This run uses the ASAP7 PDK with modified .lib files. The gates' delay, capacitance and power values were changed, so the results differ from those of the original ASAP7. The other PDK files (.lef, .gds, wire RC) are unchanged.

[config.mk]
export PLATFORM = asap7
export DESIGN_NAME = uart_rx_ctrl
export DESIGN_NICKNAME = d
export VERILOG_FILES = /design/src/rtl/uart_rx_ctrl.sv
export SDC_FILE = /design/constraint.sdc
export NUM_CORES = 1
export LEC_CHECK = 0
export BUFFER_PORTS_ARGS = -buffer_cell BUFx4_ASAP7_75t_R
export CAP_MARGIN = 30
export CORE_MARGIN = 1
export CORE_UTILIZATION = 38
export CORNER = TC
export CTS_BUF_LIST = BUFx8_ASAP7_75t_R
export CTS_CLUSTER_SIZE = 28
export DETAILED_ROUTE_END_ITERATION = 16
export SETUP_SLACK_MARGIN = 20.0
export SLEW_MARGIN = 40
export SYNTH_ARGS = -nofsm -noshare
export SYNTH_HDL_FRONTEND = slang
export SYNTH_SLANG_ARGS = --single-unit
export TC_NLDM_LIB_FILES = /design/modified/asap7sc7p5t_AO_RVT_TT_nldm_211120.lib /design/modified/asap7sc7p5t_INVBUF_RVT_TT_nldm_220122.lib /design/modified/asap7sc7p5t_OA_RVT_TT_nldm_211120.lib /design/modified/asap7sc7p5t_SIMPLE_RVT_TT_nldm_211120.lib /design/modified/asap7sc7p5t_SEQ_RVT_TT_nldm_220123.lib
[constraint.sdc]
# times in ps, capacitances in fF
create_clock -name CLK -period 380 [get_ports CLK]
set_input_delay 114 -clock CLK [delete_from_list [all_inputs] [get_ports CLK]]
set_output_delay 114 -clock CLK [all_outputs]
set_load 2 [all_outputs]
[src/rtl/uart_rx_ctrl.sv]
// uart_rx_ctrl -- UART receive front end.
// Oversampled bit recovery (3-sample majority vote), frame FSM and LSB-first
// deserializer, feeding an external parity checker and reporting each frame
// with a one-cycle data_valid / par_err_flg / stp_err pulse.
// Optional feature: define UART_RX_BREAK_DET_EN to add the brk_det output and
// a BREAK state that absorbs a held-low line after an all-zero frame.
module uart_rx_ctrl #(
  parameter int DATA_WIDTH = 8,
  parameter int PRESC_W    = 6
) (
  input  logic                  CLK,
  input  logic                  RST,
  input  logic                  RX_IN,
  input  logic [PRESC_W-1:0]    Prescale,
  input  logic                  PAR_EN,
  input  logic                  par_err,
  output logic                  par_chck_en,
  output logic                  sampled_bit,
  output logic [DATA_WIDTH-1:0] P_DATA,
  output logic                  data_valid,
  output logic                  par_err_flg,
`ifdef UART_RX_BREAK_DET_EN
  output logic                  brk_det,
`endif
  output logic                  stp_err
);

  localparam int BCW = (DATA_WIDTH > 1) ? $clog2(DATA_WIDTH) : 1;

  localparam logic [PRESC_W-1:0] P_ONE    = PRESC_W'(1);
  localparam logic [PRESC_W-1:0] P_TWO    = PRESC_W'(2);
  localparam logic [BCW-1:0]     B_ONE    = BCW'(1);
  localparam logic [BCW-1:0]     LAST_BIT = BCW'(DATA_WIDTH - 1);

`ifdef UART_RX_BREAK_DET_EN
  typedef enum logic [2:0] {
    S_IDLE,
    S_START,
    S_DATA,
    S_PARITY,
    S_STOP,
    S_BREAK
  } state_e;
`else
  typedef enum logic [2:0] {
    S_IDLE,
    S_START,
    S_DATA,
    S_PARITY,
    S_STOP
  } state_e;
`endif

  state_e                  state_q, state_d;
  logic [PRESC_W-1:0]      presc_q, presc_d;
  logic                    par_en_q, par_en_d;
  logic [PRESC_W-1:0]      edge_q, edge_d;
  logic [BCW-1:0]          bit_q, bit_d;
  logic [DATA_WIDTH-1:0]   data_q, data_d;
  logic [2:0]              smp_q, smp_d;
  logic                    sbit_q, sbit_d;
  logic                    perr_q, perr_d;
  logic                    dv_q, dv_d;
  logic                    pef_q, pef_d;
  logic                    se_q, se_d;
`ifdef UART_RX_BREAK_DET_EN
  logic                    brk_q, brk_d;
`endif

  logic [PRESC_W-1:0]      half;
  logic                    eob;
  logic                    maj;
  logic                    counting;

  assign half = presc_q >> 1;
  assign eob  = (edge_q == (presc_q - P_ONE));
  assign maj  = (smp_q[0] & smp_q[1]) | (smp_q[0] & smp_q[2]) | (smp_q[1] & smp_q[2]);

`ifdef UART_RX_BREAK_DET_EN
  assign counting = (state_q != S_IDLE) && (state_q != S_BREAK);
`else
  assign counting = (state_q != S_IDLE);
`endif

  // State and datapath registers; reset clears everything including P_DATA.
  always_ff @(posedge CLK or negedge RST) begin
    if (!RST) begin
      state_q  <= S_IDLE;
      presc_q  <= '0;
      par_en_q <= 1'b0;
      edge_q   <= '0;
      bit_q    <= '0;
      data_q   <= '0;
      smp_q    <= '0;
      sbit_q   <= 1'b0;
      perr_q   <= 1'b0;
      dv_q     <= 1'b0;
      pef_q    <= 1'b0;
      se_q     <= 1'b0;
`ifdef UART_RX_BREAK_DET_EN
      brk_q    <= 1'b0;
`endif
    end else begin
      state_q  <= state_d;
      presc_q  <= presc_d;
      par_en_q <= par_en_d;
      edge_q   <= edge_d;
      bit_q    <= bit_d;
      data_q   <= data_d;
      smp_q    <= smp_d;
      sbit_q   <= sbit_d;
      perr_q   <= perr_d;
      dv_q     <= dv_d;
      pef_q    <= pef_d;
      se_q     <= se_d;
`ifdef UART_RX_BREAK_DET_EN
      brk_q    <= brk_d;
`endif
    end
  end

  // Bit timing, majority sampling, frame sequencing and result pulses.
  always_comb begin
    state_d  = state_q;
    presc_d  = presc_q;
    par_en_d = par_en_q;
    edge_d   = edge_q;
    bit_d    = bit_q;
    data_d   = data_q;
    smp_d    = smp_q;
    sbit_d   = sbit_q;
    perr_d   = perr_q;
    dv_d     = 1'b0;
    pef_d    = 1'b0;
    se_d     = 1'b0;
`ifdef UART_RX_BREAK_DET_EN
    brk_d    = 1'b0;
`endif

    // Three samples around mid-bit, vote registered one cycle later so the
    // value is settled well before the end-of-bit decision uses it.
    if (counting) begin
      edge_d = eob ? '0 : (edge_q + P_ONE);
      if (edge_q == (half - P_ONE)) smp_d[0] = RX_IN;
      if (edge_q == half)           smp_d[1] = RX_IN;
      if (edge_q == (half + P_ONE)) smp_d[2] = RX_IN;
      if (edge_q == (half + P_TWO)) sbit_d   = maj;
    end

    case (state_q)
      S_IDLE: begin
        if (!RX_IN) begin
          state_d  = S_START;
          presc_d  = Prescale;
          par_en_d = PAR_EN;
          edge_d   = '0;
        end
      end

      S_START: begin
        perr_d = 1'b0;
        if (eob) begin
          if (sbit_q) begin
            state_d = S_IDLE;
          end else begin
            state_d = S_DATA;
            bit_d   = '0;
          end
        end
      end

      S_DATA: begin
        if (eob) begin
          data_d = {sbit_q, data_q[DATA_WIDTH-1:1]};
          if (bit_q == LAST_BIT) begin
            bit_d   = '0;
            state_d = par_en_q ? S_PARITY : S_STOP;
          end else begin
            bit_d = bit_q + B_ONE;
          end
        end
      end

      S_PARITY: begin
        if (eob) begin
          perr_d  = par_err;
          state_d = S_STOP;
        end
      end

      S_STOP: begin
        if (eob) begin
          // A low line here is already the next start bit: relatch the
          // frame settings exactly as the IDLE path would.
          if (RX_IN) begin
            state_d = S_IDLE;
          end else begin
            state_d  = S_START;
            presc_d  = Prescale;
            par_en_d = PAR_EN;
          end
          if (!sbit_q) begin
`ifdef UART_RX_BREAK_DET_EN
            if (data_q == '0) begin
              brk_d   = 1'b1;
              state_d = S_BREAK;
            end else begin
              se_d = 1'b1;
            end
`else
            se_d = 1'b1;
`endif
          end else if (perr_q) begin
            pef_d = 1'b1;
          end else begin
            dv_d = 1'b1;
          end
        end
      end

`ifdef UART_RX_BREAK_DET_EN
      S_BREAK: begin
        if (RX_IN) state_d = S_IDLE;
      end
`endif

      default: state_d = S_IDLE;
    endcase
  end

  assign par_chck_en = (state_q == S_PARITY);
  assign sampled_bit = sbit_q;
  assign P_DATA      = data_q;
  assign data_valid  = dv_q;
  assign par_err_flg = pef_q;
  assign stp_err     = se_q;
`ifdef UART_RX_BREAK_DET_EN
  assign brk_det     = brk_q;
`endif

endmodule

[asap7_excerpts/config.mk]
# Some lines of asap7/config.mk
# The design's config.mk overrides what is set with ?=.
export DONT_USE_CELLS          = *x1p*_ASAP7* *xp*_ASAP7*
export DONT_USE_CELLS          += SDF* ICG*
export IO_PLACER_H             ?= M4
export IO_PLACER_V             ?= M5
export PLACE_DENSITY ?= 0.60
export MIN_ROUTING_LAYER       ?= M2
export MIN_CLK_ROUTING_LAYER   ?= M4
export MAX_ROUTING_LAYER       ?= M7
[asap7_excerpts/tech.lef]
# Some lines of asap7/lef/asap7_tech_1x_201209.lef
LAYER M1
  TYPE ROUTING ;
  DIRECTION VERTICAL ;
  PITCH 0.036 ;
  WIDTH 0.018 ;
END M1
LAYER M2
  TYPE ROUTING ;
  DIRECTION HORIZONTAL ;
  WIDTH 0.018 ;
  PITCH 0.045 0.036 ;
END M2
LAYER M3
  TYPE ROUTING ;
  DIRECTION VERTICAL ;
  PITCH 0.036 ;
  WIDTH 0.018 ;
END M3
LAYER M4
  TYPE ROUTING ;
  DIRECTION HORIZONTAL ;
  PITCH 0.048 ;
  WIDTH 0.024 ;
END M4
LAYER M5
  TYPE ROUTING ;
  DIRECTION VERTICAL ;
  PITCH 0.048 ;
  WIDTH 0.024 ;
END M5
LAYER M6
  TYPE ROUTING ;
  DIRECTION HORIZONTAL ;
  PITCH 0.064 ;
  WIDTH 0.032 ;
END M6
LAYER M7
  TYPE ROUTING ;
  DIRECTION VERTICAL ;
  PITCH 0.064 ;
  WIDTH 0.032 ;
  TYPE ROUTING ;
  DIRECTION VERTICAL ;
END M7
# Some lines of asap7/lef/asap7sc7p5t_28_R_1x_220121a.lef
SITE asap7sc7p5t
  CLASS CORE ;
  SIZE 0.054 BY 0.270 ;
END asap7sc7p5t
[asap7_excerpts/setRC.tcl]
# Some lines of asap7/setRC.tcl
# kohm/um and fF/um, for estimates until the routed wires are extracted.
set_layer_rc -layer M2 -resistance 4.62311E-02 -capacitance 1.84542E-01
set_layer_rc -layer M3 -resistance 3.63251E-02 -capacitance 1.53955E-01
set_layer_rc -layer M4 -resistance 2.03083E-02 -capacitance 1.89434E-01
set_layer_rc -layer M5 -resistance 1.93005E-02 -capacitance 1.71593E-01
set_layer_rc -layer M6 -resistance 1.18619E-02 -capacitance 1.76146E-01
set_layer_rc -layer M7 -resistance 1.25311E-02 -capacitance 1.47030E-01
set_wire_rc -signal -resistance 3.23151E-02 -capacitance 1.73323E-01
set_wire_rc -clock -resistance 5.13971E-02 -capacitance 1.44549E-01
[asap7_excerpts/modified/cells.lib]
/* modified .lib: these are not the original PDK's values */
/* An excerpt, not the whole library; the values are the modified ones that the flow read. It holds,
   for a selection of cell families, the type with the most total area after synthesis (run 1). Some
   cells of the worst setup path after layout (run 1) are included. Delay tables are given for some
   arcs of that path, cut to the rows and columns near its slews and loads. Further tables are
   examples, with their first few index points only. All files have the units and conditions of the
   first. Other cells, attributes and tables are omitted. */
/* /design/modified/asap7sc7p5t_AO_RVT_TT_nldm_211120.lib (modified) */
library (asap7sc7p5t_AO_RVT_TT_nldm_211120) {
  delay_model : table_lookup;
  capacitive_load_unit (1,ff);
  leakage_power_unit : "1pW";
  time_unit : "1ps";
  voltage_unit : "1V";
  input_threshold_pct_fall : 50;
  input_threshold_pct_rise : 50;
  nom_voltage : 0.7;
  output_threshold_pct_fall : 50;
  output_threshold_pct_rise : 50;
  slew_lower_threshold_pct_fall : 10;
  slew_lower_threshold_pct_rise : 10;
  slew_upper_threshold_pct_fall : 90;
  slew_upper_threshold_pct_rise : 90;
  lu_table_template (delay_template_7x7_x1) {
    variable_1 : input_net_transition;
    variable_2 : total_output_net_capacitance;
  }
  power_lut_template (power_template_7x7_x1) {
    variable_1 : input_transition_time;
    variable_2 : total_output_net_capacitance;
  }
  cell (AO21x1_ASAP7_75t_R) {
    area : 0.08748;
    leakage_power () {
      value : 116.48;
    }
    pin (Y) {
      direction : output;
      function : "(A1 * A2) + (B)";
      internal_power () {
        related_pin : "B";
        when : "(!A1 * !A2)";
        rise_power (power_template_7x7_x1) {
          index_1 ("5, 10, 20");
          index_2 ("0.72, 1.44");
          values ( \
            "0.153629, 0.159792", \
            "0.147306, 0.15312", \
            "0.141111, 0.146011" \
          );
        }
      }
    }
    pin (A1) {
      direction : input;
      capacitance : 0.494862;
      rise_capacitance : 0.494862;
      fall_capacitance : 0.487256;
    }
    pin (A2) {
      direction : input;
      capacitance : 0.507318;
      rise_capacitance : 0.507318;
      fall_capacitance : 0.506953;
    }
    pin (B) {
      direction : input;
      capacitance : 0.507956;
      rise_capacitance : 0.502414;
      fall_capacitance : 0.507956;
    }
  }
  cell (AO31x2_ASAP7_75t_R) {
    area : 0.23328;
    pin (Y) {
      direction : output;
      function : "(A1 * A2 * A3) + (B)";
      timing () {
        related_pin : "A1";
        timing_sense : positive_unate;
        timing_type : combinational;
        cell_fall (delay_template_7x7_x1) {
          index_1 ("10, 20, 40, 80");
          index_2 ("1.44, 2.88, 5.76, 11.52");
          values ( \
            "30.0394, 34.7039, 42.7447, 57.5908", \
            "33.7905, 38.443, 46.4499, 61.2948", \
            "39.669, 44.4945, 52.7043, 67.7155", \
            "47.8918, 53.0237, 61.4879, 76.6487" \
          );
        }
      }
    }
    pin (A1) {
      direction : input;
      capacitance : 0.985728;
      rise_capacitance : 0.974977;
      fall_capacitance : 0.985728;
    }
    pin (A2) {
      direction : input;
      capacitance : 0.917537;
      rise_capacitance : 0.917537;
      fall_capacitance : 0.915801;
    }
    pin (A3) {
      direction : input;
      capacitance : 0.908379;
      rise_capacitance : 0.908379;
      fall_capacitance : 0.905851;
    }
    pin (B) {
      direction : input;
      capacitance : 0.81148;
      rise_capacitance : 0.81148;
      fall_capacitance : 0.810386;
    }
  }
}
/* /design/modified/asap7sc7p5t_INVBUF_RVT_TT_nldm_220122.lib (modified) */
library (asap7sc7p5t_INVBUF_RVT_TT_nldm_211120) {
  lu_table_template (delay_template_7x7_x1) {
    variable_1 : input_net_transition;
    variable_2 : total_output_net_capacitance;
  }
  cell (BUFx2_ASAP7_75t_R) {
    area : 0.0729;
    leakage_power () {
      value : 113.234;
    }
    pin (Y) {
      direction : output;
      function : "A";
    }
    pin (A) {
      direction : input;
      capacitance : 0.614421;
      rise_capacitance : 0.614421;
      fall_capacitance : 0.614364;
    }
  }
  cell (BUFx3_ASAP7_75t_R) {
    area : 0.08748;
    pin (Y) {
      direction : output;
      function : "A";
      timing () {
        related_pin : "A";
        timing_sense : positive_unate;
        timing_type : combinational;
        cell_fall (delay_template_7x7_x1) {
          index_1 ("40, 80");
          index_2 ("1.44, 2.88");
          values ( \
            "37.544, 40.6416", \
            "48.9467, 52.2791" \
          );
        }
      }
    }
    pin (A) {
      direction : input;
      capacitance : 0.724028;
      rise_capacitance : 0.724028;
      fall_capacitance : 0.724001;
    }
  }
  cell (INVx1_ASAP7_75t_R) {
    area : 0.04374;
    leakage_power () {
      value : 42.9734;
    }
    pin (Y) {
      direction : output;
      function : "!A";
      timing () {
        related_pin : "A";
        timing_sense : negative_unate;
        timing_type : combinational;
        cell_rise (delay_template_7x7_x1) {
          index_1 ("5, 10, 20");
          index_2 ("0.72, 1.44");
          values ( \
            "10.7061, 15.2539", \
            "13.484, 18.0046", \
            "17.9695, 23.6663" \
          );
        }
      }
    }
    pin (A) {
      direction : input;
      capacitance : 0.626127;
      rise_capacitance : 0.626127;
      fall_capacitance : 0.625843;
    }
  }
}
/* /design/modified/asap7sc7p5t_OA_RVT_TT_nldm_211120.lib (modified) */
library (asap7sc7p5t_OA_RVT_TT_nldm_211120) {
  lu_table_template (delay_template_7x7_x1) {
    variable_1 : input_net_transition;
    variable_2 : total_output_net_capacitance;
  }
  power_lut_template (power_template_7x7_x1) {
    variable_1 : input_transition_time;
    variable_2 : total_output_net_capacitance;
  }
  cell (OA21x2_ASAP7_75t_R) {
    area : 0.10206;
    leakage_power () {
      value : 192.048;
    }
    pin (Y) {
      direction : output;
      function : "(A1 * B) + (A2 * B)";
      timing () {
        related_pin : "A1";
        timing_sense : positive_unate;
        timing_type : combinational;
        cell_rise (delay_template_7x7_x1) {
          index_1 ("5, 10");
          index_2 ("1.44, 2.88");
          values ( \
            "19.5625, 22.9828", \
            "20.973, 24.391" \
          );
        }
      }
      internal_power () {
        related_pin : "B";
        when : "(!A1 * A2)";
        rise_power (power_template_7x7_x1) {
          index_1 ("5, 10, 20");
          index_2 ("1.44, 2.88, 5.76");
          values ( \
            "0.243717, 0.255495, 0.267444", \
            "0.238522, 0.249944, 0.262199", \
            "0.23265, 0.237938, 0.251248" \
          );
        }
      }
    }
    pin (A1) {
      direction : input;
      capacitance : 0.477028;
      rise_capacitance : 0.470545;
      fall_capacitance : 0.477028;
    }
    pin (A2) {
      direction : input;
      capacitance : 0.503006;
      rise_capacitance : 0.502175;
      fall_capacitance : 0.503006;
    }
    pin (B) {
      direction : input;
      capacitance : 0.492482;
      rise_capacitance : 0.492482;
      fall_capacitance : 0.485995;
    }
  }
}
/* /design/modified/asap7sc7p5t_SIMPLE_RVT_TT_nldm_211120.lib (modified) */
library (asap7sc7p5t_SIMPLE_RVT_TT_nldm_211120) {
  lu_table_template (delay_template_7x7_x1) {
    variable_1 : input_net_transition;
    variable_2 : total_output_net_capacitance;
  }
  cell (AND3x1_ASAP7_75t_R) {
    area : 0.08748;
    leakage_power () {
      value : 86.6536;
    }
    pin (Y) {
      direction : output;
      function : "(A * B * C)";
      timing () {
        related_pin : "A";
        timing_sense : positive_unate;
        timing_type : combinational;
        cell_rise (delay_template_7x7_x1) {
          index_1 ("5, 10, 20");
          index_2 ("0.72, 1.44, 2.88");
          values ( \
            "22.3413, 26.1993, 32.7973", \
            "23.663, 27.5693, 34.0915", \
            "26.5864, 30.3804, 36.9668" \
          );
        }
      }
    }
    pin (A) {
      direction : input;
      capacitance : 0.654628;
      rise_capacitance : 0.653903;
      fall_capacitance : 0.654628;
    }
    pin (B) {
      direction : input;
      capacitance : 0.613847;
      rise_capacitance : 0.613847;
      fall_capacitance : 0.600622;
    }
    pin (C) {
      direction : input;
      capacitance : 0.613042;
      rise_capacitance : 0.613042;
      fall_capacitance : 0.598597;
    }
  }
  cell (MAJx2_ASAP7_75t_R) {
    area : 0.13122;
    leakage_power () {
      value : 241.868;
    }
    pin (Y) {
      direction : output;
      function : "(A * B) + (A * C) + (B * C)";
      timing () {
        related_pin : "A";
        timing_sense : positive_unate;
        timing_type : combinational;
        cell_rise (delay_template_7x7_x1) {
          index_1 ("5, 10");
          index_2 ("1.44, 2.88, 5.76");
          values ( \
            "28.7846, 33.8923, 42.5649", \
            "30.744, 35.8416, 44.5137" \
          );
        }
      }
    }
    pin (A) {
      direction : input;
      capacitance : 0.669332;
      rise_capacitance : 0.668924;
      fall_capacitance : 0.669332;
    }
    pin (B) {
      direction : input;
      capacitance : 1.26304;
      rise_capacitance : 1.25302;
      fall_capacitance : 1.26304;
    }
    pin (C) {
      direction : input;
      capacitance : 1.07409;
      rise_capacitance : 1.07409;
      fall_capacitance : 1.07316;
    }
  }
  cell (NAND2x1_ASAP7_75t_R) {
    area : 0.08748;
    leakage_power () {
      value : 74.8131;
    }
    pin (Y) {
      direction : output;
      function : "(!A) + (!B)";
      timing () {
        related_pin : "A";
        timing_sense : negative_unate;
        timing_type : combinational;
        cell_rise (delay_template_7x7_x1) {
          index_1 ("5, 10, 20");
          index_2 ("0.72, 1.44, 2.88");
          values ( \
            "15.5657, 20.0119, 28.6842", \
            "18.1387, 22.731, 31.3743", \
            "23.626, 28.1318, 36.8822" \
          );
        }
      }
    }
    pin (A) {
      direction : input;
      capacitance : 1.12881;
      rise_capacitance : 1.12881;
      fall_capacitance : 1.08753;
    }
    pin (B) {
      direction : input;
      capacitance : 1.12898;
      rise_capacitance : 1.12728;
      fall_capacitance : 1.12898;
    }
  }
  cell (NOR2x1_ASAP7_75t_R) {
    area : 0.08748;
    leakage_power () {
      value : 73.8565;
    }
    pin (Y) {
      direction : output;
      function : "(!A * !B)";
      timing () {
        related_pin : "A";
        timing_sense : negative_unate;
        timing_type : combinational;
        cell_rise (delay_template_7x7_x1) {
          index_1 ("5, 10");
          index_2 ("0.72, 1.44");
          values ( \
            "9.97086, 12.985", \
            "11.5862, 14.6242" \
          );
        }
      }
    }
    pin (A) {
      direction : input;
      capacitance : 1.02139;
      rise_capacitance : 0.983018;
      fall_capacitance : 1.02139;
    }
    pin (B) {
      direction : input;
      capacitance : 1.03752;
      rise_capacitance : 1.03752;
      fall_capacitance : 1.035;
    }
  }
  cell (OR3x1_ASAP7_75t_R) {
    area : 0.08748;
    leakage_power () {
      value : 70.1384;
    }
    pin (Y) {
      direction : output;
      function : "(A) + (B) + (C)";
      timing () {
        related_pin : "B";
        timing_sense : positive_unate;
        timing_type : combinational;
        cell_fall (delay_template_7x7_x1) {
          index_1 ("20, 40");
          index_2 ("1.44, 2.88");
          values ( \
            "54.9396, 64.3753", \
            "62.1327, 71.6459" \
          );
        }
      }
    }
    pin (A) {
      direction : input;
      capacitance : 0.597424;
      rise_capacitance : 0.597424;
      fall_capacitance : 0.595306;
    }
    pin (B) {
      direction : input;
      capacitance : 0.558593;
      rise_capacitance : 0.54716;
      fall_capacitance : 0.558593;
    }
    pin (C) {
      direction : input;
      capacitance : 0.558881;
      rise_capacitance : 0.546383;
      fall_capacitance : 0.558881;
    }
  }
  cell (TIEHIx1_ASAP7_75t_R) {
    area : 0.04374;
    leakage_power () {
      value : 0.613783;
    }
    pin (H) {
      direction : output;
      function : "1";
    }
  }
  cell (XNOR2x2_ASAP7_75t_R) {
    area : 0.16038;
    leakage_power () {
      value : 217.614;
    }
    pin (Y) {
      direction : output;
      function : "(A * B) + (!A * !B)";
      timing () {
        related_pin : "A";
        timing_sense : positive_unate;
        timing_type : combinational;
        when : "B";
        cell_rise (delay_template_7x7_x1) {
          index_1 ("5, 10, 20");
          index_2 ("1.44, 2.88");
          values ( \
            "25.6957, 30.0322", \
            "27.0505, 31.3865", \
            "29.6885, 34.0101" \
          );
        }
      }
    }
    pin (A) {
      direction : input;
      capacitance : 1.06019;
      rise_capacitance : 1.05555;
      fall_capacitance : 1.06019;
    }
    pin (B) {
      direction : input;
      capacitance : 1.02498;
      rise_capacitance : 1.02498;
      fall_capacitance : 0.910989;
    }
  }
}
/* /design/modified/asap7sc7p5t_SEQ_RVT_TT_nldm_220123.lib (modified) */
library (asap7sc7p5t_SEQ_RVT_TT_nldm_220123) {
  lu_table_template (delay_template_7x7) {
    variable_1 : input_net_transition;
    variable_2 : total_output_net_capacitance;
  }
  power_lut_template (passive_power_template_7x1) {
    variable_1 : input_transition_time;
  }
  cell (DFFASRHQNx1_ASAP7_75t_R) {
    area : 0.37908;
    leakage_power () {
      value : 251.043;
    }
    pin (QN) {
      direction : output;
      function : "IQN";
      timing () {
        related_pin : "CLK";
        timing_sense : non_unate;
        timing_type : rising_edge;
        cell_fall (delay_template_7x7) {
          index_1 ("20, 40, 80");
          index_2 ("2.88, 5.76, 11.52");
          values ( \
            "67.9678, 80.5934, 100.917", \
            "73.2955, 85.9248, 106.263", \
            "81.023, 93.6559, 113.998" \
          );
        }
      }
    }
    pin (CLK) {
      direction : input;
      capacitance : 0.532334;
      rise_capacitance : 0.532334;
      fall_capacitance : 0.53026;
      internal_power () {
        when : "(!D * !RESETN * !SETN * !QN)";
        rise_power (passive_power_template_7x1) {
          index_1 ("5, 10");
          values ( \
            "0.392511, 0.388239" \
          );
        }
      }
    }
    pin (D) {
      direction : input;
      capacitance : 0.645931;
      rise_capacitance : 0.645931;
      fall_capacitance : 0.642568;
    }
    pin (RESETN) {
      direction : input;
      capacitance : 0.850758;
      rise_capacitance : 0.850758;
      fall_capacitance : 0.847923;
    }
    pin (SETN) {
      direction : input;
      capacitance : 1.24137;
      rise_capacitance : 1.23883;
      fall_capacitance : 1.24137;
    }
    ff (IQN,IQNN) {
      clear : "!SETN";
      clocked_on : "CLK";
      next_state : "!D";
      preset : "!RESETN";
    }
  }
}
Results with the modified .lib:
# --- Word-level counts from Yosys, hierarchy flattened ---
# Index checks and enable logic that the tools add are counted.
totals:
  output_inout_bits: 13
  inputBits: 11
  reg_bits: 35
  elab_cells: 94
classes:
  mux: 38
  addsub: 6
  n_reduce_logical: 14
  n_eq_ne: 17
  bitwise_logic: 5
ops:
  columns: ["op", "n"]
  rows:
  - ["$mux W6", 6]
  - ["$mux W3", 11]
  - ["$eq A6 B6 Y1", 4]
  - ["$mux W1", 15]
  - ["$pmux W3 S5", 1]
  - ["$reduce_and A2 Y1", 7]
  - ["$ne A2 B2 Y1 const B", 6]
  - ["$pmux W6 S2", 1]
  - ["$add A5 B1 Y6 const B", 1]
  - ["$add A5 B2 Y6 const B", 1]
  - ["$add A6 B1 Y6 const B", 1]
  - ["$eq A3 B2 Y1 const B", 2]
  - ["$eq A3 B3 Y1 const B", 2]
  - ["$eq A6 B5 Y1", 1]
  - ["$pmux W3 S2", 1]
  - ["$reduce_and A6 Y1", 1]
  - ["$reduce_bool A2 Y1", 3]
  - ["$sub A5 B1 Y6 const B", 1]
  - ["$sub A6 B1 Y6 const B", 1]
  - ["$pmux W1 S2", 2]
  - ["$reduce_and A4 Y1", 1]
  - ["$add A3 B1 Y3 const B", 1]
  - ["$and A1 B1 Y1", 3]
  - ["$eq A3 B1 Y1 const B", 1]
  - ["5 further kinds", 6]

# --- Logic depth before layout (Yosys ltp) ---
# Gate-level depths: netlist (run 1).
depth:
  word_depth: 6
  depth_mapped: 9
  ltp_nobuf: 6

# --- Worst setup path before layout (run 1) ---
# No wires, ideal clock.
synth_path:
  path_kind: "flip-flop to flip-flop"
  from: "reg presc_q[5]"
  to: "reg state_q[0]"
  setup_ps: 7.9
  synth_period_minus_slack_ps: 401.6
  t_arrival_ps: 393.7
  t_required_ps: 372.1
  slack_ps: -21.6
  stages_incl_launch_ff: 9
  path_buffers: 2
  cell_sequence: "DFFASRHQNx1 > BUFx6f > XOR2x2 > OR4x1 > OA211x2 > OR3x1 > AO21x1 > AO32x1 > BUFx3"
synth_between:
  elab_chain_len: 4
  elab_cells_between_ends: 7
  cone_classes: "add/sub: 1; eq/ne: 5; reduce/logical: 1"
synth_lines:
  columns: ["item", "line_no", "source"]
  rows:
  - ["from (decl)", "55", "logic [PRESC_W-1:0] presc_q, presc_d;"]
  - ["from (signal assigned)", "105", "presc_q <= presc_d;"]
  - ["$sub A6 B1 Y6 *", "76", "assign eob = (edge_q == (presc_q - P_ONE));"]
  - ["$eq A6 B6 Y1 *", "76", null]
  - ["$ne A2 B2 Y1 (no line) / $ne A2 B1 Y1 (equally long branches)", null, null]
  - ["$reduce_and A6 Y1 (no line) *", null, null]
  - ["to (signal assigned)", "104", "state_q <= state_d;"]
  - ["to (decl)", "54", "state_e state_q, state_d;"]
# Every way passes the cells marked *; elsewhere a longest branch is shown, timed or not.
# A chain may end at the register's enable or synchronous reset.

# --- Final worst setup path (run 1) ---
layout_path:
  from: "reg presc_q[1]"
  to: "reg state_q[0]"
# The elaborated chain is that of the path after synthesis.

# --- The excerpt's cells in the synthesized netlist (run 1) ---
synth_cell_usage:
  columns: ["cell", "n", "area_um2"]
  rows:
  - ["DFFASRHQNx1", 35, 13.268]
  - ["AO21x1", 31, 2.712]
  - ["OA21x2", 19, 1.939]
  - ["INVx1", 34, 1.487]
  - ["XNOR2x2", 9, 1.443]
  - ["NAND2x1", 14, 1.225]
  - ["NOR2x1", 12, 1.050]
  - ["AND3x1", 11, 0.962]
  - ["OR3x1", 10, 0.875]
  - ["BUFx2", 10, 0.729]
  - ["BUFx3", 6, 0.525]
  - ["AO31x2", 2, 0.467]
  - ["MAJx2", 1, 0.131]
  - ["TIEHIx1", 1, 0.044]
  - ["other types (23)", 69, 8.602]
  - ["total", 264, 35.459]

# --- Slew, load and delay along the final worst setup path (run 1) ---
# Loads are pin plus wire capacitance. Wire resistance can move a delay away from a plain table lookup.
layout_launch:
  path_kind: "flip-flop to flip-flop"
  launch_clk_at_ps: 66.4
layout_path_arcs:
  columns: ["cell", "pins", "edge_in_out", "wire_delay_in_ps", "in_slew_ps", "fanout", "output_load_fF", "arc_delay_ps"]
  rows:
  - ["DFFASRHQNx1", "CLK -> QN", "rise -> fall", 0.0, 23.0, 6, 4.96, 77.8]
  - ["BUFx3", "A -> Y", "fall -> fall", 0.2, 50.7, 2, 2.00, 41.8]
  - ["OR4x1", "B -> Y", "fall -> fall", 0.1, 14.4, 1, 1.06, 60.8]
  - ["AO31x2", "A1 -> Y", "fall -> fall", 0.1, 26.6, 4, 3.53, 42.1]
  - ["OR3x1", "B -> Y", "fall -> fall", 0.4, 26.0, 4, 2.61, 64.6]
  - ["AO21x1", "A2 -> Y", "fall -> fall", 0.3, 40.1, 1, 0.42, 41.6]
  - ["AO32x1", "B2 -> Y", "fall -> fall", 0.0, 13.3, 1, 0.83, 48.8]
layout_path_end:
  t_arrival_ps: 445.0
  t_required_ps: 440.8
  slack_ps: -4.2

Results with the modified .lib:
==> results of run 1 <==
-- state kept, by name (all words and copies together) (netlist names) --
signal       count
P_DATA           8
bit_q            3
data_valid       1
edge_q           6
par_en_q         1
par_err_flg      1
perr_q           1
presc_q          6
sampled_bit      1
smp_q            3
state_q          3
stp_err          1
-- worst max path at each step --
| stage | to | slack, ps | cells past startpoint |
|---|---|---|---|
| 2_1_floorplan | state_q[0] | -14 | 8 |
| 3_3_place_gp | state_q[0] | 2 | 7 |
| 3_5_place_dp | bit_q[2] | -2 | 8 |
| 4_1_cts | bit_q[2] | -7 | 8 |
| 5_1_grt | bit_q[2] | -16 | 7 |
| 6_report | state_q[0] | -4 | 6 |
-- where the power goes --
part / switching, mW / internal (mW)
Clock: 0.0486 / 0.0886
Combinational: 0.273 / 0.477
Sequential: 0.0463 / 0.251
Total: 0.368 / 0.817
-- cell usage after synthesis (3+ instances only) --
library cell | instances | area share
DFFASRHQNx1 | 35 | 0.37
INVx1 | 34 | 0.042
AO21x1 | 31 | 0.076
OA21x2 | 19 | 0.055
NAND2x1 | 14 | 0.035
NOR2x1 | 12 | 0.030
AND3x1 | 11 | 0.027
BUFx2 | 10 | 0.021
OR3x1 | 10 | 0.025
XNOR2x2 | 9 | 0.041
AND4x1 | 7 | 0.020
OA211x2 | 7 | 0.023
AND2x2 | 6 | 0.015
BUFx3 | 6 | 0.015
OAI21x1 | 6 | 0.020
XOR2x2 | 5 | 0.023
BUFx6f | 4 | 0.016
OR2x2 | 4 | 0.0099
AO221x1 | 3 | 0.012
AO32x1 | 3 | 0.0099
AOI21x1 | 3 | 0.0099
OR4x1 | 3 | 0.0086
-- routing by layer --
layer  up-vias  GRT usage
M1        1030          -
M6           0          0
M7           -          0
M4          16    0.01596
M2        1435     0.1493
M3         102     0.1272
M5           0    0.01653
-- cell type report --
type	instances	area [µm²]
timing repair buffer	58	5.745
inverter	34	1.545
sequential	35	13.27
tie	35	1.531
clock inverter	2	0.4082
multi-input combinational	173	18.76
tap	70	2.041
clock buffer	6	1.050
fill	496	46.48
-- through the flow --
| stage | worst slack [ps] | power, mW | instance area (µm²) |
|---|---|---|---|
| after floorplan | -14.36 | 0.9115 | 37.16 |
| after global placement | 2.000 | 1.019 | 41.99 |
| after detailed placement | -1.797 | 1.021 | 41.99 |
| after CTS | -6.783 | 1.171 | 43.77 |
| after global routing | -16.42 | 1.220 | 44.35 |
| final | -4.195 | 1.185 | 44.35 |
-- cells by family (layout without fill, tap and decap cells) --
logic type	after synthesis	in the layout	share of synthesized area
xor+xnor	14	14	0.06332
fa+ha+maj	1	1	0.003701
simple gates	75	75	0.1994
other cells	1	35	0.001234
buf+inv	55	100	0.09704
flops	35	35	0.3742
compound gates	83	83	0.2611
-- repair_timing --
item | 4_1_cts | 5_1_grt
gates resized for setup | 3 | 3
endpoints found under the setup margin | 23 | 27
pin swaps | 4 | 7
cloned | 0 | 0
endpoints found under the hold margin | 0 | 0
setup buffers | 3 | 5
==> reports/metrics.yaml, run 1 <==
grt_max_degree: 36
slew_headroom: 0.6044
crit_fanout: 6
routed_wl_um: 699
synth_cell_types: 37
final_cell_mix: "35 x DFFASRHQNx1, 35 x TIEHIx1, 31 x INVx1, 31 x AO21x1, 30 x BUFx3"
syn_to_final_growth_pct: 25.08
max_stage_delay_ps: 78
holdPathStages: 1
avgViaCountPerCell: 6.254
clk_latency_ps: 68
setup_ws_ps: -4.195
slowest_stage: "DFFASRHQNx1"
tightest_slew_ps: 126.6
period_minus_slack_ps: 384.2
cts_sinks: 35
synth_seq_cells: 35
synth_cells: 264
drcViolationCount: 0
placed_cells: 397
antenna_left: 0
vdd_drop_max_mv: 5.512
ctsHtreeMaxLevel: 2
syn_avg_cell_area_um2: 0.1343
layout-drive-gt1-share: 0.3761
rsz0062_at_grt: "true"
worstHoldStart: "perr_q"
startpoint_type: "flop"
grt_pass1_wl_mm: 1.114
critPathKind: "reg -> reg"
gr-total-overflow: 0
r2r-end: "state_q[0]"
required_ps: 441
worst_hold_path_type: "reg -> reg"
rows: 35
critical-path-top-delay-family: "compound AO/OA/AOI/OAI gates"
holdPathEnd: "data_valid"
place.gp.congestion: 0.5429
wl_m2_um: 287
status: "finished, violations left"
dr_wl_m3_um: 351
grt_pass1_vias: 2268
drv_cap: 0
start_util: 0.3904
critPathArrivalTime_ps: 445
hold_viol: 0
leakage_nw: 29.21
cts_buffers: 5
clock.fmax_mhz: 2603
dpl.hpwl_um: 529.7
clock_skew_ps: 4.951
power.density_nw_per_um2: 26720
violations: "negative setup slack"
crit_buf_inv: 1
hold-worst-slack_ps: 68.77
setup_viol: 8
io_pins: 24
syn_area_um2: 35.46
groute.usage.overall: 0.06350
first_pass_iters: 4
coreArea_um2: 90.83
yosysSeqAreaShare: 0.3742
synthFlopType: "DFFASRHQNx1"
path_cells: "BUFx3 -> OR4x1 -> AO31x2 -> OR3x1 -> AO21x1 -> AO32x1"
yosys_warnings: 1
tritoncts: "done"
dr_wl_m4_um: 46
routedWlPerCell_um: 1.692
finalMaxSlewViolations: 0
cp-startpoint: "presc_q[1]"
cts_hold_buf: 0
async_reset_ff_frac: 1.000
cts-root-buf: "BUFx8"
vias: 2583
fin_crit_sh: 1.011
layout.cells.non_filler: 413
rr_startpoint: "presc_q[1]"
drt-initial-drc-count: 83
top_layer: "M5"
clk_path_buf_depth: 2
r2r_slack_ps: -4
clk_pin_slew_ps: 25
io_buffers: 23
r2r_cells: 6
dieWidth_um: 11.66
dieArea_um2: 135.9
die_y_um: 11.66
final.setup.tns_ps: -17.45
antenna_cells: 0
layout.nets: 353
cp-end-kind: "flop"
final_core_util: 0.4883
No activity file was read; power rests on OpenSTA's default activity.
==> run 2, diff against run 1 <==
--- a/config.mk
+++ b/config.mk
@@ -13,6 +13,7 @@
 export CTS_BUF_LIST = BUFx8_ASAP7_75t_R
 export CTS_CLUSTER_SIZE = 28
 export DETAILED_ROUTE_END_ITERATION = 16
+export PLACE_DENSITY_LB_ADDON = 0.3
 export SETUP_SLACK_MARGIN = 20.0
 export SLEW_MARGIN = 40
 export SYNTH_ARGS = -nofsm -noshare
==> constraint.sdc (replaced) <==
# times in ps, capacitances in fF
create_clock -name CLK -period 380 [get_ports CLK]
set_input_delay 19 -clock CLK [delete_from_list [all_inputs] [get_ports CLK]]
set_output_delay 19 -clock CLK [all_outputs]
set_load 2 [all_outputs]
Results with the modified .lib:
==> run 2 against run 1 <==
Compared with the run above: utilization grew 0.69 points; the run still ends with negative setup slack unresolved; critical endpoint unchanged; sequential power about the same; sequential share of layout area fell by 0.42 points; combinational power up 5.7%; sequential cell count stayed put; wire length fell by 3.0%; critical path depth increased by 1; non-clock buffer count is 4 higher.
==> reports/metrics.yaml, run 2 (synthesis gave the netlist of run 1 again) <==
layout.nets: 358  # +1.4%
vias: 2666  # +3.2%
critical-path-top-delay-family: "simple AND/OR/NAND/NOR gates"
slowest_stage: "DFFASRHQNx1"
clk_latency_ps: 67  # about the same
grt_pass1_wl_mm: 1.142  # +2.5%
drcViolationCount: 0  # unchanged
syn_to_final_growth_pct: 26.85
leakage_nw: 29.64  # +1.5%
dpl.hpwl_um: 516.9  # -2.4%
rsz0062_at_grt: "true"
dr_wl_m3_um: 350  # -0.28%
cts_buffers: 5  # unchanged
largest_reg_flops: 8  # unchanged
crit_fanout: 5  # -1
fin_crit_sh: 1.031  # +0.02006
dpl_cell_area_um2: 41.70  # -0.69%
placed_cells: 395  # -0.50%
hold-worst-slack_ps: 2.048  # -66.72 ps
finalMaxSlewViolations: 0  # unchanged
cp_num_cells: 7  # +1
startpoint_type: "flop"
gr-total-overflow: 0  # unchanged
netSwitchingFraction: 0.3170  # +0.006585
status: "finished, violations left"
place.gp.congestion: 0.5698  # +5.0%
final_core_util: 0.4952  # +0.006902
io_pins: 24  # unchanged
r2r_slack_ps: -12  # -8 ps
dieArea_um2: 135.9  # unchanged
max_stage_delay_ps: 78  # about the same
violations: "negative setup slack"
groute.usage.overall: 0.06351  # about the same
drv_cap: 0  # unchanged
dr_wl_m4_um: 48  # +4.3%
p_comb_frac: 0.651  # +0.018
layout.cells.non_filler: 418  # +1.2%
slew_headroom: 0.6173  # +0.01297
crit_buf_inv: 1  # unchanged
cp-startpoint: "presc_q[2]"
r2r_cells: 7  # +1
clk_path_buf_depth: 2  # unchanged
p_switching_mw: 0.3863  # +5.0%
wl_m2_um: 260  # -9.4%
cts-root-buf: "BUFx8"
dieWidth_um: 11.66  # unchanged
vdd_drop_max_mv: 6.329  # +15%
antenna_left: 0  # unchanged
grt_max_degree: 36  # unchanged
antenna_cells: 0  # unchanged
tritoncts: "done"
cts_sinks: 35  # unchanged
power.density_nw_per_um2: 27090  # +1.4%
routedWlPerCell_um: 1.622  # -4.2%
clk_pin_slew_ps: 24  # about the same
avgViaCountPerCell: 6.378  # +2.0%
grt_pass1_vias: 2507  # +11%
worst_hold_path_type: "in -> async"
intPower_mw: 0.8323  # +1.9%
clkPwrFrac: 0.106  # -0.010
layout-drive-gt1-share: 0.3793  # +0.003217
critPathKind: "reg -> reg"
clock.fmax_mhz: 2552  # -1.9%
start_util: 0.3904  # unchanged
final_cell_mix: "35 x DFFASRHQNx1, 35 x TIEHIx1, 33 x INVx1, 31 x AO21x1, 26 x BUFx3"
routed_wl_um: 678  # -3.0%
r2r-end: "state_q[0]"
nFillCells: 444  # -10%
power_mw: 1.219  # +2.8%
coreArea_um2: 90.83  # unchanged
path_cells: "AND4x1 -> OR4x1 -> OA211x2 -> BUFx6f -> OR3x1 -> AO21x1 -> AO32x1"
crit_path_end: "state_q[0]"
setup_ws_ps: -11.82  # -7.623 ps
cp-end-kind: "flop"
stdcell_area_um2: 44.98  # +1.4%
setup_viol: 3  # -5
required_ps: 443  # +2 ps
tightest_slew_ps: 122.5  # -4.149 ps
io_buffers: 23  # unchanged
ctsHtreeMaxLevel: 2  # unchanged
first_pass_iters: 4  # unchanged
p_seq_frac: 0.243  # -0.008
period_minus_slack_ps: 391.8  # +7.623 ps
rows: 35  # unchanged
die_y_um: 11.66  # unchanged
rr_startpoint: "presc_q[2]"
critPathArrivalTime_ps: 454  # +10 ps
clock_skew_ps: 3.667  # -1.284 ps
hold_viol: 0  # unchanged
drt-initial-drc-count: 82  # -1.2%
[run 2: layout make-up]
cell class	count	area, µm²	share of cell area
inverters	34	1.502	0.03339
repair buffers	62	6.080	0.1352
clock buffers	5	0.8748	0.01945
clock inverters	3	0.5395	0.01199
multi-input cells	174	19.14	0.4256
tie cells	35	1.531	0.03404
flip-flops and latches	35	13.27	0.2950
well taps	70	2.041	0.04538
[run 2: timing repair]
action,CTS,global route
hold buffers,6,0
gates cloned,2,0
hold endpoints to repair,40,0
gates resized for setup,10,1
pin swaps,11,9
setup buffers,5,3
endpoints found under the setup margin,23,24
[run 2: worst min path at each step]
stage	start	end	cells after the start
after global placement	RST	bit_q[0]	1
after global routing	RST	bit_q[0]	2
after floorplan	RST	P_DATA[0]	0
final	RST	bit_q[0]	2
after CTS	RST	bit_q[0]	2
after detailed placement	RST	bit_q[0]	1
[run 2: power groups by stage]
stage / clock, mW / sequential [mW] / combinational, mW
detailed placement: 0 / 0.301 / 0.714
finish: 0.129 / 0.296 / 0.793
global placement: 0 / 0.300 / 0.708
global route: 0.134 / 0.300 / 0.821
floorplan: 0 / 0.292 / 0.619
CTS: 0.131 / 0.296 / 0.776
[run 2: per-layer routing]
metal  up-vias  global-route usage  part of all wire
M7           -                   0                 0
M6           0                   0                 0
M5           0             0.01837             0.027
M4          17             0.01389             0.071
M3         115              0.1306              0.52
M2        1493              0.1457              0.38
M1        1041                   -                 -
[run 2: per-stage QoR]
step / setup TNS [ps] / setup WS (ps)
after CTS: -8.380 / -8.380
after detailed placement: -116.9 / -14.14
after floorplan: -60.13 / -14.36
after global placement: -80.56 / -9.218
final: -20.78 / -11.82
after global routing: -62.09 / -19.59
==> run 3, diff against run 2 <==
--- a/config.mk
+++ b/config.mk
@@ -13,7 +13,7 @@
 export CTS_BUF_LIST = BUFx8_ASAP7_75t_R
 export CTS_CLUSTER_SIZE = 28
 export DETAILED_ROUTE_END_ITERATION = 16
-export PLACE_DENSITY_LB_ADDON = 0.3
+export PLACE_DENSITY = 0.64
 export SETUP_SLACK_MARGIN = 20.0
 export SLEW_MARGIN = 40
 export SYNTH_ARGS = -nofsm -noshare
Results with the modified .lib:
==> run 3 against run 2 <==
Compared with the run above: the flow still finishes with violations (negative setup slack); combinational power hardly changed; critical endpoint unchanged; worst setup slack got worse by 0.94 ps; utilization up 0.39 points; global-route usage fell by 0.19 points.
==> reports/metrics.yaml, run 3 (synthesis gave the netlist of run 1 again) <==
clk_latency_ps: 68  # about the same
groute.usage.overall: 0.06156  # -0.001947
tritoncts: "done"
cts_sinks: 35  # unchanged
path_cells: "BUFx3 -> AND5x2 -> NAND3x1 -> OA211x2 -> BUFx6f -> OR3x1 -> AO21x1 -> AO32x1"
gr-total-overflow: 0  # unchanged
finalMaxSlewViolations: 0  # unchanged
dp_slack_ps: -15.84  # -1.702 ps
cp-end-kind: "flop"
io_pins: 24  # unchanged
clock.fmax_mhz: 2546  # -0.24%
start_util: 0.3904  # unchanged
first_pass_iters: 3  # -1
coreArea_um2: 90.83  # unchanged
rr_startpoint: "presc_q[2]"
placed_cells: 396  # +0.25%
violations: "negative setup slack"
critPathArrivalTime_ps: 456  # +2 ps
drt-initial-drc-count: 99  # +21%
slowest_stage: "DFFASRHQNx1"
routedWlPerCell_um: 1.574  # -3.0%
layout.nets: 360  # +0.56%
critPathKind: "reg -> reg"
die_y_um: 11.66  # unchanged
cts-root-buf: "BUFx8"
cts_buffers: 5  # unchanged
vias: 2660  # -0.23%
vdd_drop_max_mv: 5.950  # -6.0%
setup_ws_ps: -12.76  # -0.9434 ps
tightest_slew_ps: 124.1  # +1.656 ps
clk_path_buf_depth: 2  # unchanged
hold-worst-slack_ps: 1.562  # -0.4852 ps
dieArea_um2: 135.9  # unchanged
avgViaCountPerCell: 6.333  # -0.70%
wl_m2_um: 249  # -4.2%
syn_to_final_growth_pct: 27.84
grt_pass1_wl_mm: 1.100  # -3.7%
layout.cells.non_filler: 420  # +0.48%
top_layer: "M5"
io_buffers: 23  # unchanged
r2r_slack_ps: -13  # about the same
dpl.hpwl_um: 510  # -1.3%
required_ps: 444  # about the same
grt_pass1_vias: 2431  # -3.0%
power.density_nw_per_um2: 26850  # -0.89%
slew_headroom: 0.6122  # -0.005173
leakage_nw: 30.19  # +1.9%
hold_viol: 0  # unchanged
drcViolationCount: 0  # unchanged
rsz0062_at_grt: "true"
dieWidth_um: 11.66  # unchanged
final.setup.tns_ps: -26.19  # -5.405 ps
dpl_cell_area_um2: 41.79  # +0.21%
period_minus_slack_ps: 392.8  # +0.9434 ps
final_cell_mix: "35 x DFFASRHQNx1, 35 x TIEHIx1, 32 x INVx1, 31 x AO21x1, 28 x BUFx3"
place.gp.congestion: 0.5689  # -0.16%
stdcell_area_um2: 45.33  # +0.78%
final_core_util: 0.4990  # +0.003852
clock_skew_ps: 4.919  # +1.252 ps
clk_pin_slew_ps: 25  # about the same
worst_hold_path_type: "in -> async"
largest_reg_flops: 8  # unchanged
ctsHtreeMaxLevel: 2  # unchanged
routed_wl_um: 661  # -2.5%
dr_wl_m4_um: 51  # +6.3%
grt_max_degree: 36  # unchanged
crit_fanout: 5  # unchanged
layout-drive-gt1-share: 0.3914  # +0.01212
drv_cap: 0  # unchanged
max_stage_delay_ps: 77  # -2 ps
power_mw: 1.217  # -0.12%
antenna_cells: 0  # unchanged
startpoint_type: "flop"
r2r_cells: 8  # +1
fin_crit_sh: 1.034  # +0.002483
rows: 35  # unchanged
setup_viol: 3  # unchanged
antenna_left: 0  # unchanged
cp-startpoint: "presc_q[2]"
dr_wl_m3_um: 341  # -2.6%
status: "finished, violations left"
r2r-end: "state_q[0]"
## run 3: per-layer routing
layer	GRT usage	vias up
M1	-	1043
M5	0.01775	0
M7	0	-
M3	0.1263	129
M6	0	0
M4	0.01389	20
M2	0.1410	1468
## run 3: worst max-delay path: cells and delay by family, from the launching register on
family,cells,cell delay [ps]
DFF,1,77
buffers and inverters,2,65
and+or+nand+nor,3,111
AOI/OAI and AO/OA,3,134
## run 3: report_power, final
group,switching (mW),internal [mW]
combinational,0.283,0.508
sequential,0.0457,0.251
clock,0.0505,0.0781
## run 3: how the worst max path moves through the flow
stage	end	slack (ps)	cells past startpoint
6_report	state_q[0]	-13	8
5_1_grt	state_q[0]	-20	8
4_1_cts	state_q[0]	-11	7
3_5_place_dp	P_DATA[5]	-16	7
3_3_place_gp	P_DATA[2]	-9	7
2_1_floorplan	state_q[0]	-14	8
## run 3: layout make-up
type / count / area [µm²]
Tie cell: 35 / 1.531
Sequential cell: 35 / 13.27
Multi-Input combinational cell: 173 / 19.16
Inverter: 34 / 1.516
Fill cell: 474 / 45.50
Clock buffer: 5 / 0.8748
Timing Repair Buffer: 65 / 6.401
Clock inverter: 3 / 0.5395
Tap cell: 70 / 2.041
## run 3: repair_timing
action                                  in CTS  in global routing
gates resized for setup                      8                  3
setup buffers                                7                  2
hold buffers                                 6                  0
pin swaps                                   15                 11
gates cloned                                 1                  0
endpoints found under the setup margin      25                 25
endpoints found under the hold margin       40                  0
